`src/rtl/uart_pkg.sv`:
```
// -----------------------------------------------------------------------------
// uart_pkg
// Shared UART definitions: receiver state encoding, baud-rate select codes,
// default oversampling ratio and the source clock frequency the baud
// generator divides from.
// -----------------------------------------------------------------------------
package uart_pkg;

    typedef enum logic [2:0] {
        IDLE,
        START,
        DATA,
        PARITY,
        STOP
    } uart_state_e;

    localparam logic [1:0] BAUD_SEL_9600   = 2'b01;
    localparam logic [1:0] BAUD_SEL_57600  = 2'b10;
    localparam logic [1:0] BAUD_SEL_115200 = 2'b11;

    localparam int unsigned DEFAULT_OVERSAMPLE = 16;
    localparam int unsigned SOURCE_CLK         = 50_000_000;

endpackage

```
`src/rtl/uart_sync2.sv`:
```
// -----------------------------------------------------------------------------
// uart_sync2
// Two-flop synchroniser for a single asynchronous input. Both flops load
// RESET_VAL on reset so an idle-high line does not look like an edge.
//   clock  : destination clock
//   reset  : asynchronous, active-high
//   d      : asynchronous input
//   q      : synchronised output
// -----------------------------------------------------------------------------
module uart_sync2 #(
    parameter logic RESET_VAL = 1'b1
) (
    input  logic clock,
    input  logic reset,
    input  logic d,
    output logic q
);

    logic meta_q;
    logic sync_q;

    always_ff @(posedge clock or posedge reset) begin
        if (reset) begin
            meta_q <= RESET_VAL;
            sync_q <= RESET_VAL;
        end else begin
            meta_q <= d;
            sync_q <= meta_q;
        end
    end

    assign q = sync_q;

endmodule

```
`src/rtl/uart_rx_oversampled.sv`:
```
// -----------------------------------------------------------------------------
// uart_rx_oversampled
// Oversampling UART receiver (start, DATA_BITS data LSB first, stop). All
// state advances only on sample_tick; the line is sampled mid-bit.
// Optional even parity bit between data and stop: define UART_RX_PARITY_EN.
//   clock         : system clock
//   reset         : asynchronous, active-high
//   sample_tick   : enable pulse, OVERSAMPLE per bit time
//   rx            : asynchronous serial input, idle high
//   data_out      : last correctly framed byte
//   data_valid    : one-clock pulse when data_out updates
//   framing_error : one-clock pulse when the stop bit samples low
//   parity_error  : one-clock pulse on parity mismatch (0 without parity)
//   busy          : high while a frame is being received
// -----------------------------------------------------------------------------
module uart_rx_oversampled
    import uart_pkg::*;
#(
    parameter int unsigned DATA_BITS  = 8,
    parameter int unsigned OVERSAMPLE = DEFAULT_OVERSAMPLE
) (
    input  logic                 clock,
    input  logic                 reset,
    input  logic                 sample_tick,
    input  logic                 rx,
    output logic [DATA_BITS-1:0] data_out,
    output logic                 data_valid,
    output logic                 framing_error,
    output logic                 parity_error,
    output logic                 busy
);

    localparam int unsigned TICK_W = $clog2(OVERSAMPLE);
    localparam int unsigned BIT_W  = $clog2(DATA_BITS + 1);

    localparam logic [TICK_W-1:0] TICK_MID  = TICK_W'(OVERSAMPLE / 2 - 1);
    localparam logic [TICK_W-1:0] TICK_LAST = TICK_W'(OVERSAMPLE - 1);
    localparam logic [BIT_W-1:0]  BIT_LAST  = BIT_W'(DATA_BITS - 1);

    logic rx_s;

    uart_sync2 #(.RESET_VAL(1'b1)) u_rx_sync (
        .clock (clock),
        .reset (reset),
        .d     (rx),
        .q     (rx_s)
    );

    uart_state_e          state_q, state_d;
    logic [TICK_W-1:0]    tick_cnt_q, tick_cnt_d;
    logic [BIT_W-1:0]     bit_cnt_q, bit_cnt_d;
    logic [DATA_BITS-1:0] shift_q, shift_d;
    logic                 last_sample_q, last_sample_d;
    logic [DATA_BITS-1:0] data_out_q, data_out_d;
    logic                 data_valid_q, data_valid_d;
    logic                 framing_error_q, framing_error_d;
    logic                 busy_q, busy_d;
    logic                 frame_ok;
`ifdef UART_RX_PARITY_EN
    logic                 parity_bit_q, parity_bit_d;
    logic                 parity_error_q, parity_error_d;
`endif

    always_comb begin
        state_d         = state_q;
        tick_cnt_d      = tick_cnt_q;
        bit_cnt_d       = bit_cnt_q;
        shift_d         = shift_q;
        last_sample_d   = last_sample_q;
        data_out_d      = data_out_q;
        data_valid_d    = 1'b0;
        framing_error_d = 1'b0;
        frame_ok        = 1'b0;
`ifdef UART_RX_PARITY_EN
        parity_bit_d    = parity_bit_q;
        parity_error_d  = 1'b0;
`endif

        if (sample_tick) begin
            // Updated on every tick, in every state, so a line that stays low
            // after a frame never looks like a fresh falling edge.
            last_sample_d = rx_s;

            case (state_q)
                IDLE: begin
                    if (last_sample_q && !rx_s) begin
                        state_d    = START;
                        tick_cnt_d = '0;
                    end
                end

                START: begin
                    if (tick_cnt_q == TICK_MID) begin
                        tick_cnt_d = '0;
                        bit_cnt_d  = '0;
                        state_d    = rx_s ? IDLE : DATA;
                    end else begin
                        tick_cnt_d = tick_cnt_q + 1'b1;
                    end
                end

                DATA: begin
                    if (tick_cnt_q == TICK_LAST) begin
                        tick_cnt_d = '0;
                        shift_d    = {rx_s, shift_q[DATA_BITS-1:1]};
                        if (bit_cnt_q == BIT_LAST) begin
                            bit_cnt_d = '0;
`ifdef UART_RX_PARITY_EN
                            state_d   = PARITY;
`else
                            state_d   = STOP;
`endif
                        end else begin
                            bit_cnt_d = bit_cnt_q + 1'b1;
                        end
                    end else begin
                        tick_cnt_d = tick_cnt_q + 1'b1;
                    end
                end

`ifdef UART_RX_PARITY_EN
                PARITY: begin
                    if (tick_cnt_q == TICK_LAST) begin
                        tick_cnt_d   = '0;
                        parity_bit_d = rx_s;
                        state_d      = STOP;
                    end else begin
                        tick_cnt_d = tick_cnt_q + 1'b1;
                    end
                end
`endif

                STOP: begin
                    if (tick_cnt_q == TICK_LAST) begin
                        tick_cnt_d      = '0;
                        state_d         = IDLE;
                        framing_error_d = !rx_s;
`ifdef UART_RX_PARITY_EN
                        // Even parity: data bits plus parity bit XOR to 0.
                        parity_error_d  = ^{shift_q, parity_bit_q};
                        frame_ok        = rx_s && !parity_error_d;
`else
                        frame_ok        = rx_s;
`endif
                        if (frame_ok) begin
                            data_out_d   = shift_q;
                            data_valid_d = 1'b1;
                        end
                    end else begin
                        tick_cnt_d = tick_cnt_q + 1'b1;
                    end
                end

                default: state_d = IDLE;
            endcase
        end

        busy_d = (state_d != IDLE);
    end

    always_ff @(posedge clock or posedge reset) begin
        if (reset) begin
            state_q         <= IDLE;
            tick_cnt_q      <= '0;
            bit_cnt_q       <= '0;
            shift_q         <= '0;
            last_sample_q   <= 1'b1;
            data_out_q      <= '0;
            data_valid_q    <= 1'b0;
            framing_error_q <= 1'b0;
            busy_q          <= 1'b0;
`ifdef UART_RX_PARITY_EN
            parity_bit_q    <= 1'b0;
            parity_error_q  <= 1'b0;
`endif
        end else begin
            state_q         <= state_d;
            tick_cnt_q      <= tick_cnt_d;
            bit_cnt_q       <= bit_cnt_d;
            shift_q         <= shift_d;
            last_sample_q   <= last_sample_d;
            data_out_q      <= data_out_d;
            data_valid_q    <= data_valid_d;
            framing_error_q <= framing_error_d;
            busy_q          <= busy_d;
`ifdef UART_RX_PARITY_EN
            parity_bit_q    <= parity_bit_d;
            parity_error_q  <= parity_error_d;
`endif
        end
    end

    assign data_out      = data_out_q;
    assign data_valid    = data_valid_q;
    assign framing_error = framing_error_q;
    assign busy          = busy_q;
`ifdef UART_RX_PARITY_EN
    assign parity_error  = parity_error_q;
`else
    assign parity_error  = 1'b0;
`endif

endmodule

```
`config.mk`:
```
export PLATFORM = ihp-sg13g2
export DESIGN_NAME = uart_rx_oversampled
export DESIGN_NICKNAME = d
export VERILOG_FILES = /design/src/rtl/uart_pkg.sv /design/src/rtl/uart_sync2.sv /design/src/rtl/uart_rx_oversampled.sv
export SDC_FILE = /design/constraint.sdc
export NUM_CORES = 1
export LEC_CHECK = 0
export BUFFER_PORTS_ARGS = -buffer_cell sg13g2_buf_1
export CAP_MARGIN = 10
export CORE_ASPECT_RATIO = 0.8
export CORE_UTILIZATION = 45
export DETAILED_ROUTE_END_ITERATION = 12
export PLACE_DENSITY = 0.66
export SYNTH_ARGS = -nofsm -noshare
export SYNTH_HDL_FRONTEND = slang
export SYNTH_SLANG_ARGS = --single-unit
```
`constraint.sdc`:
```
create_clock -name clock -period 2.3 [get_ports clock]
set_input_delay 0.23 -clock clock [delete_from_list [all_inputs] [get_ports clock]]
set_output_delay 0.23 -clock clock [all_outputs]
set_load 0.01 [all_outputs]
```
==> impl_metrics.ini, run 1 <==
[status]
status = completed

[cts]
cts_resized = 0
hold_buffers = 0
clk_pin_slew_worst_paths_ns = 0.04
cts_made_buffers = 9
post-cts-setup-buffer-count = 0
cts.htree.levels = 3
clock_tree.root_cell = buf_4
clock_net_sink_count = 33
cts_tree = done
worstSkewPairLatency_ns = 0.21
cts_buffer_depth = 2

[global_routing]
wire_length_of_the_first_global_routing_pass_um = 6250
grt_usage_pct = 4.45
grt_pass1_vias = 1100
number_of_antenna_violations_at_the_first_check_in_global_routing = 0
grt_overflow = 0
pin_count_of_the_biggest_net_entering_global_routing = 9

[job]
drv_cap = 0

[pwr]
power.share.combinational_pct = 10.0
power.leakage_uw = 0.192
power_density_nw_per_um2 = 436
cellInternalPower_uw = 1060
seq_power_share_pct = 68.0
power.share.switching_pct = 18.8
power.switching_uw = 244
post-layout-total-power_uw = 1300
irDropWorstVdd_v = 0.00312
share_clk_of_total_power_pct = 22.0

[worst_setup_path]
setup.worst_path.class = flip-flop to flip-flop
path_buf_inv = 1
cp_slowest_stage_delay_ns = 0.23
worst_setup_path_start_kind = flip-flop
worst-path-max-fanout = 8
cp_data_required_time_ns = 2.39
worst_path_max_delay_cell = dfrbpq_1
r2r_cells = 6
worst_path_cell_chain = and2_2, and4_2, nand2_2, nor2_2, buf_1, mux2_1
worst_path_dominant_cell_family = simple AND/OR/NAND/NOR gates
critPathArrivalTime_ns = 1.37
timing.critical_path.depth = 6
endpoint_type_of_the_worst_setup_path = flip-flop

[worst_hold_path]
hold_path_depth = 2
timing.hold.worst.class = input pin to flip-flop

[timing]
hold_slack_ns = 0.123
report.final.setup_viol = 0
max_slew_headroom_pct = 87.9
worst_slew_pin_slew_ns = 0.302
pins_over_their_fanout_limit = 0
slew_viol_final = 0
fin_worst_skew_ns = 0.00297
max_freq_ghz = 0.785
rsz0062_at_grt = no
final.setup.tns_ns = 0
layout_worst_path_cycle_share_pct = 55.4
final-hold-violation-count = 0
finalCriticalPeriod_ns = 1.27

[yosys]
yosys.area_share.simple_pct = 18.2
post_synth_num_cell_types = 29
synth_largest_type_area_fraction_pct = 59.5
synthMuxAreaShare_pct = 11.4
avgSynthCellArea_um2 = 20.1
synth-seq-area-share_pct = 59.5
synth_most_common_cell = dfrbpq_1
ys_dominant_reg_cell = dfrbpq_1
synth_seq_cells = 33
synth_comb_area_leader = simple AND/OR/NAND/NOR gates
ys.warnings.count = 1
synth-compound-area-share_pct = 6.81
postSynthNetCount = 139
synth.cell_area_um2 = 2720
yosys-top-cells-area = dfrbpq_1, mux2_1, o21ai_1
synthXorXnorAreaFrac_pct = 0
synth_top_cell_by_area = dfrbpq_1
synthCells = 135
synthTopCellsByCount = dfrbpq_1, mux2_1, o21ai_1

[detailed_routing]
initialDrtViolationCount = 34
drt_pass1_iterations = 4
routedLengthmetal2_um = 1930
via_count = 1034
metal3WireLength_um = 1720
avgRoutedWirePerCell_um = 22.0
sum_of_metal4_wire_segment_lengths_after_detailed_routing_um = 73
drc = 0
drt_via_density = 6.12
antenna_violating_nets_post_route = 0
routed_wl_um = 3720

[place]
port_buffers = 14
gp_routability_congestion = 0.455
dpl_cell_area_um2 = 2820
detailedPlacementHpwl_um = 2780

[layout]
final_design_area_no_fill_um2 = 2980
fraction_of_layout_cells_with_a_size_suffix_above_1_pct = 10.7
layout.filler_cells = 343
regArea_um2 = 1620
layout.core_utilization_pct = 50.8
diodes = 0
multi_input_comb_area_um2 = 989
area.growth.synth_to_final_pct = 9.89
nNetsFinal = 168

[floorplan]
die_width_um = 122
fp.coreArea_um2 = 5880
dieHeight_um = 104
core.rowCount = 18
dieArea_um2 = 12700
design.portCount = 16
start_util_pct = 46.2
tapcell.inserted = 0
==> sequential cells by signal (all words and copies together), names as in the netlist <==
signal,cells
data_out,8
shift_q,8
bit_cnt_q,4
tick_cnt_q,4
state_q,3
busy,1
data_valid,1
framing_error,1
last_sample_q,1
u_rx_sync.meta_q,1
u_rx_sync.q,1
==> power groups by stage <==
stage	Sequential, uW	Clock [uW]	Combinational [uW]
3_3_place_gp	891	0	125
3_5_place_dp	895	0	129
4_1_cts	887	295	130
2_1_floorplan	886	0	119
6_report	886	287	130
5_1_grt	891	316	151
==> per-stage QoR <==
step                cells  setup slack (ns)
floorplan             135              1.29
global placement      153              1.06
detailed placement    153              1.02
CTS                   169              1.02
global route          169             0.937
finish                169              1.03
==> cell usage in the layout (no fill, tap or decap), drive strengths merged, types with 2 or more instances in the layout <==
cell	count
nand2	12
dfrbpq	33
or2	2
mux2	17
nor3	4
a21o	2
inv	16
nor2b	2
nand3	7
o21ai	12
buf	30
a21oi	4
nand4	4
or3	2
nor2	9
and2	3
nand2b	4
==> cells by family after synthesis <==
kind of cell           after synthesis
and+or+nand+nor                     53
muxes                               17
AOI/OAI and AO/OA                   19
DFF                                 33
other                                1
buffers and inverters               12
==> worst paths after layout <==
| path | startpoint | endpoint | slack, ns |
|---|---|---|---|
| worst max-delay path | tick_cnt_q[0] | data_out[3] | 1.03 |
| worst min-delay path | rx | u_rx_sync.meta_q | 0.12 |
| worst max register to register | tick_cnt_q[0] | data_out[3] | 1.03 |
| worst min register to register | u_rx_sync.meta_q | u_rx_sync.q | 0.20 |
| max in group asynchronous | reset | shift_q[2] | 1.44 |
| min in group asynchronous | reset | u_rx_sync.meta_q | 0.37 |
==> layer usage <==
| layer | track usage [%] | part of all wire, % | vias up |
|---|---|---|---|
| Metal5 | 0 | 0 | - |
| Metal4 | 0.111 | 2.0 | 0 |
| Metal3 | 7.55 | 46 | 20 |
| Metal2 | 10.4 | 52 | 459 |
| Metal1 | - | - | 555 |
==> cell type report <==
cell class              instances  area share [%]
clock buffers                   9            4.38
clock inverters                 7            1.28
inverters                       9            1.64
multi-input cells              89            33.1
flip-flops and latches         33            54.2
tie cells                       1           0.243
repair buffers                 21            5.17
==> worst register-to-register path: stages (launching register included) <==
cell,delay (ns)
dfrbpq_1,0.23
and2_2,0.14
and4_2,0.23
nand2_2,0.06
nor2_2,0.06
buf_1,0.21
mux2_1,0.21
Note: power is estimated with default switching activity, not from simulation.
==> run 2, diff against run 1 <==
Settings changed: ABC_AREA set to 1, PLACE_DENSITY 0.66 to 0.68.
Clock period 2.3 ns to 1.1 ns, I/O delays scaled along.
==> impl_metrics.ini, run 2 <==
[status]
status = completed

[detailed_routing]
routed_wl_um = 4000
routedLengthmetal2_um = 2240
via_count = 1156
drc = 0
avgRoutedWirePerCell_um = 18.3
metal3WireLength_um = 1710
antenna_violating_nets_post_route = 0
drt_via_density = 5.30
sum_of_metal4_wire_segment_lengths_after_detailed_routing_um = 50
drt_pass1_iterations = 4
initialDrtViolationCount = 39

[worst_setup_path]
cp_slowest_stage_delay_ns = 0.21
critPathArrivalTime_ns = 1.11
reg2reg_slack_ns = 0.08
worst_setup_path_start_kind = flip-flop
worst_r2r_endpoint = data_out[0]
critical_path.most_common_cell = nand2_2
r2r_cells = 7
cp_data_required_time_ns = 1.19
crit-reg2reg-launch = tick_cnt_q[1]
worst_path_max_delay_cell = dfrbpq_2
path_buf_inv = 1
setup.worst_path.class = flip-flop to flip-flop
endpoint_type_of_the_worst_setup_path = flip-flop
worst-path-max-fanout = 6
worst_path_dominant_cell_family = simple AND/OR/NAND/NOR gates
worst_path_cell_chain = nand2_2, nor3_2, nand2_2, nor2_2, nand2_2, buf_2, o21ai_1

[pwr]
power_density_nw_per_um2 = 877
post-layout-total-power_uw = 2760
irDropWorstVdd_v = 0.00886
power.leakage_uw = 0.181

[worst_hold_path]
hold_start = sample_tick
hold_path_depth = 3
timing.hold.worst.class = input pin to flip-flop
min_delay_worst_endpoint = framing_error

[yosys]
yosys.area_share.simple_pct = 23.0
postSynthNetCount = 178
synthCells = 174
synthMuxAreaShare_pct = 0
synthXorXnorAreaFrac_pct = 1.06
synth_comb_area_leader = simple AND/OR/NAND/NOR gates
yosys-top-cells-area = dfrbpq_1, nand2_1, o21ai_1
avgSynthCellArea_um2 = 15.8
synth_top_cell_by_area = dfrbpq_1
synth.cell_area_um2 = 2750
synth_largest_type_area_fraction_pct = 58.9
ys_dominant_reg_cell = dfrbpq_1
synth_seq_cells = 33
synth_most_common_cell = nand2_1
ys.warnings.count = 1
synth-compound-area-share_pct = 9.25
synth-seq-area-share_pct = 58.9
synthTopCellsByCount = nand2_1, dfrbpq_1, inv_1
post_synth_num_cell_types = 21

[layout]
commonest_non_fill_non_tap_cell_in_the_layout = nand2_1
fraction_of_layout_cells_with_a_size_suffix_above_1_pct = 11.5
area.growth.synth_to_final_pct = 14.4
final_design_area_no_fill_um2 = 3140
nNetsFinal = 217
diodes = 0
final_cell_mix = nand2_1, inv_1, dfrbpq_1

[cts]
cts_buffer_depth = 2
cts.htree.levels = 3
clock_net_sink_count = 33
clk_pin_slew_worst_paths_ns = 0.04
worstSkewPairLatency_ns = 0.22
cts_made_buffers = 9
clock_tree.root_cell = buf_4
cts_tree = done

[timing]
worst_slew_pin_slew_ns = 0.232
layout_worst_path_cycle_share_pct = 93.0
max_freq_ghz = 0.978
slew_viol_final = 0
max_slew_headroom_pct = 90.8
finalCriticalPeriod_ns = 1.02
hold_slack_ns = 0.145
fin_worst_skew_ns = 0.00487
final-hold-violation-count = 0
report.final.setup_viol = 0
rsz0062_at_grt = yes
pins_over_their_fanout_limit = 0
final.setup.tns_ns = 0

[global_routing]
number_of_antenna_violations_at_the_first_check_in_global_routing = 0
grt_overflow = 0
grt_usage_pct = 4.74
wire_length_of_the_first_global_routing_pass_um = 6510
pin_count_of_the_biggest_net_entering_global_routing = 9
grt_pass1_vias = 1138

[floorplan]
dieArea_um2 = 12800
die_width_um = 122
start_util_pct = 46.5
design.portCount = 16
core.rowCount = 18
dieHeight_um = 105
fp.coreArea_um2 = 5910
tapcell.inserted = 0

[place]
port_buffers = 14
gp_routability_congestion = 0.455
detailedPlacementHpwl_um = 2970
dpl_cell_area_um2 = 2910

[job]
drv_cap = 0
run 2: cells by family (layout without fill, tap and decap cells):
family | Yosys count | in the layout
and+or+nand+nor | 78 | 78
DFF | 33 | 33
buffers and inverters | 32 | 76
AOI/OAI and AO/OA | 28 | 28
xor gates and xnor gates | 2 | 2
other | 1 | 1
run 2: report_power, final:
part           internal, uW  switching (uW)
combinational           132             196
sequential             1770            48.9
clock                   318             293
run 2: cell type report:
class	count	area [um^2]
fill	362	2770
sequential	33	1620
multi-input combinational	108	914
timing repair buffer	32	278
inverter	28	156
clock buffer	9	131
clock inverter	7	38.1
tie	1	7.26
run 2: how the worst max path moves through the flow:
stage | depth (start not counted) | slack [ns] | start | to
after floorplan | 7 | 0.12 | tick_cnt_q[0] | data_out[0]
after global placement | 7 | 0.06 | tick_cnt_q[1] | data_out[6]
after detailed placement | 7 | 0.05 | tick_cnt_q[1] | data_out[0]
after CTS | 7 | 0.02 | tick_cnt_q[1] | data_out[0]
after global routing | 8 | -0.01 | state_q[1] | tick_cnt_q[1]
final | 7 | 0.08 | tick_cnt_q[1] | data_out[0]
run 2: worst reg2reg max path: stages (launching register included):
cell and delay [ns]:
dfrbpq_2 0.21, nand2_2 0.08, nor3_2 0.16, nand2_2 0.08, nor2_2 0.06, nand2_2 0.09, buf_2 0.12, o21ai_1 0.10
run 2: stage by stage:
step | std cells | setup slack (ns) | util (%)
detailed placement | 197 | 0.0484 | 49.3
floorplan | 174 | 0.119 | -
CTS | 214 | 0.0169 | 52.4
global placement | 197 | 0.0606 | 49.3
finish | 218 | 0.0770 | 53.2
global route | 218 | -0.0135 | 53.2
run 2: metal layers:
layer   vias up  GRT usage [%]  part of all wire [%]
Metal5        -              0                     0
Metal3       10           7.32                    43
Metal4        0              0                   1.3
Metal2      496           12.1                    56
Metal1      650              -                     -
run 2: timing repair:
item / 4_1_cts / 5_1_grt
endpoints found under the hold margin: 1 / 0
endpoints found under the setup margin: 0 / 24
setup buffers: 0 / 4
hold buffers: 1 / 0
gates resized for setup: 0 / 6
==> run 3, diff against run 2 <==
Settings changed: CORE_ASPECT_RATIO 0.8 to not set, CORE_MARGIN set to 20.
==> impl_metrics.ini, run 3 (synthesis results as in run 2) <==
[status]
status = completed

[detailed_routing]
via_count = 1228
initialDrtViolationCount = 61
drc = 0
antenna_violating_nets_post_route = 0
drt_pass1_iterations = 4
avgRoutedWirePerCell_um = 19.0
drt_via_density = 5.66
routed_wl_um = 4130

[floorplan]
dieArea_um2 = 14000
start_util_pct = 49.2
fp.coreArea_um2 = 5580
die_width_um = 118
dieHeight_um = 118
tapcell.inserted = 0
core.rowCount = 19
design.portCount = 16

[cts]
cts_tree = done
clk_pin_slew_worst_paths_ns = 0.04
cts.htree.levels = 3
cts_buffer_depth = 2
clock_net_sink_count = 33
clock_tree.root_cell = buf_4
worstSkewPairLatency_ns = 0.22
cts_made_buffers = 9

[timing]
worst_slew_pin_slew_ns = 0.200
final-hold-violation-count = 0
fin_worst_skew_ns = 0.00307
pins_over_their_fanout_limit = 0
slew_viol_final = 0
finalCriticalPeriod_ns = 1.05
final.setup.tns_ns = 0
max_slew_headroom_pct = 92.0
rsz0062_at_grt = yes
setup_ws_ns = 0.0547
max_freq_ghz = 0.957
report.final.setup_viol = 0
layout_worst_path_cycle_share_pct = 95.0

[worst_setup_path]
worst_path_cell_chain = nand2_2, nor3_2, nand2_2, nor2_2, nand2_2, buf_4, o21ai_1
cp_slowest_stage_delay_ns = 0.21
reg2reg_slack_ns = 0.05
cp_data_required_time_ns = 1.18
r2r_cells = 7
worst_path_max_delay_cell = dfrbpq_2
worst_setup_path_start_kind = flip-flop
worst_r2r_endpoint = data_out[0]
start_point_of_the_critical_path = tick_cnt_q[1]
critPathArrivalTime_ns = 1.13
setup.worst_path.class = flip-flop to flip-flop
critical_path.most_common_cell = nand2_2
crit-reg2reg-launch = tick_cnt_q[1]
worst-path-max-fanout = 8
endpoint_type_of_the_worst_setup_path = flip-flop
worstSetupEndpoint = data_out[0]

[global_routing]
grt_overflow = 0
grtUsagemetal4_pct = 0
number_of_antenna_violations_at_the_first_check_in_global_routing = 0
grt_usage_pct = 4.74
grt_pass1_vias = 1257
wire_length_of_the_first_global_routing_pass_um = 7160
use_metal3_pct = 7.34
pin_count_of_the_biggest_net_entering_global_routing = 9
top_usage_layer = Metal2
grt.metal2_usage_pct = 12.3

[place]
port_buffers = 14
detailedPlacementHpwl_um = 3140
gp_routability_congestion = 0.482
post-place-ws_ns = 0.0367

[layout]
nNetsFinal = 216
diodes = 0
fraction_of_layout_cells_with_a_size_suffix_above_1_pct = 11.1
commonest_non_fill_non_tap_cell_in_the_layout = nand2_1
final_cell_mix = nand2_1, inv_1, dfrbpq_1
area.growth.synth_to_final_pct = 13.6

[pwr]
power_density_nw_per_um2 = 878
irDropWorstVdd_v = 0.00655
power.leakage_uw = 0.162

[worst_hold_path]
timing.hold.worst.class = input pin to flip-flop

[job]
drv_cap = 0
[run 3: cell count changes in the layout (fill, tap and decap cells not counted)]
cell    delta
buf_8      -1
buf_1      +1
nor2_2     +1
nor2_1     -1
buf_2      -1
[run 3: layout make-up]
type	count	area, um^2
Clock buffer	9	131
Clock inverter	7	38.1
Fill cell	335	2460
Inverter	28	156
Multi-Input combinational cell	108	918
Sequential cell	33	1620
Tie cell	1	7.26
Timing Repair Buffer	31	252
[run 3: layer usage]
metal,routed length (um),vias to the layer above,share of wire [%]
Metal5,0,-,0
Metal4,70,0,1.7
Metal3,1830,17,44
Metal2,2230,554,54
Metal1,-,657,-
[run 3: report_power, final]
part	internal, uW	total, uW	switching, uW
logic	120	306	186
registers	1770	1820	51.8
clock network	318	616	298
[run 3: how the worst min path moves through the flow]
stage | from | end | slack, ns | cells after the start
3_5_place_dp | u_rx_sync.meta_q | u_rx_sync.q | 0.19 | 0
6_report | sample_tick | framing_error | 0.16 | 3
4_1_cts | sample_tick | framing_error | 0.14 | 3
3_3_place_gp | u_rx_sync.meta_q | u_rx_sync.q | 0.19 | 0
5_1_grt | sample_tick | framing_error | 0.14 | 3
2_1_floorplan | rx | u_rx_sync.meta_q | 0.16 | 1
[run 3: timing repair]
action / 4_1_cts / 5_1_grt
endpoints found under the hold margin: 1 / 0
gates resized for setup: 0 / 7
setup endpoints to repair: 0 / 15
setup buffers: 0 / 2
hold buffers: 1 / 0
[run 3: metrics by stage]
step / total power, uW / util, % / instances / area [um^2] / hold slack (ns)
3_3_place_gp: 2120 / 51.9 / 198 / 2900 / 0.188
5_1_grt: 2870 / 55.9 / 217 / 3120 / 0.144
6_report: 2740 / 55.9 / 217 / 3120 / 0.160
3_5_place_dp: 2140 / 51.9 / 198 / 2900 / 0.191
4_1_cts: 2750 / 55.2 / 215 / 3080 / 0.143
2_1_floorplan: 2060 / - / 174 / 2750 / 0.161
[run 3: worst max-delay path: cells and delay by family (launching register included)]
family | cells | cell delay, ns
simple gates | 5 | 0.47
buf+inv | 1 | 0.10
compound gates | 1 | 0.12
flops | 1 | 0.21
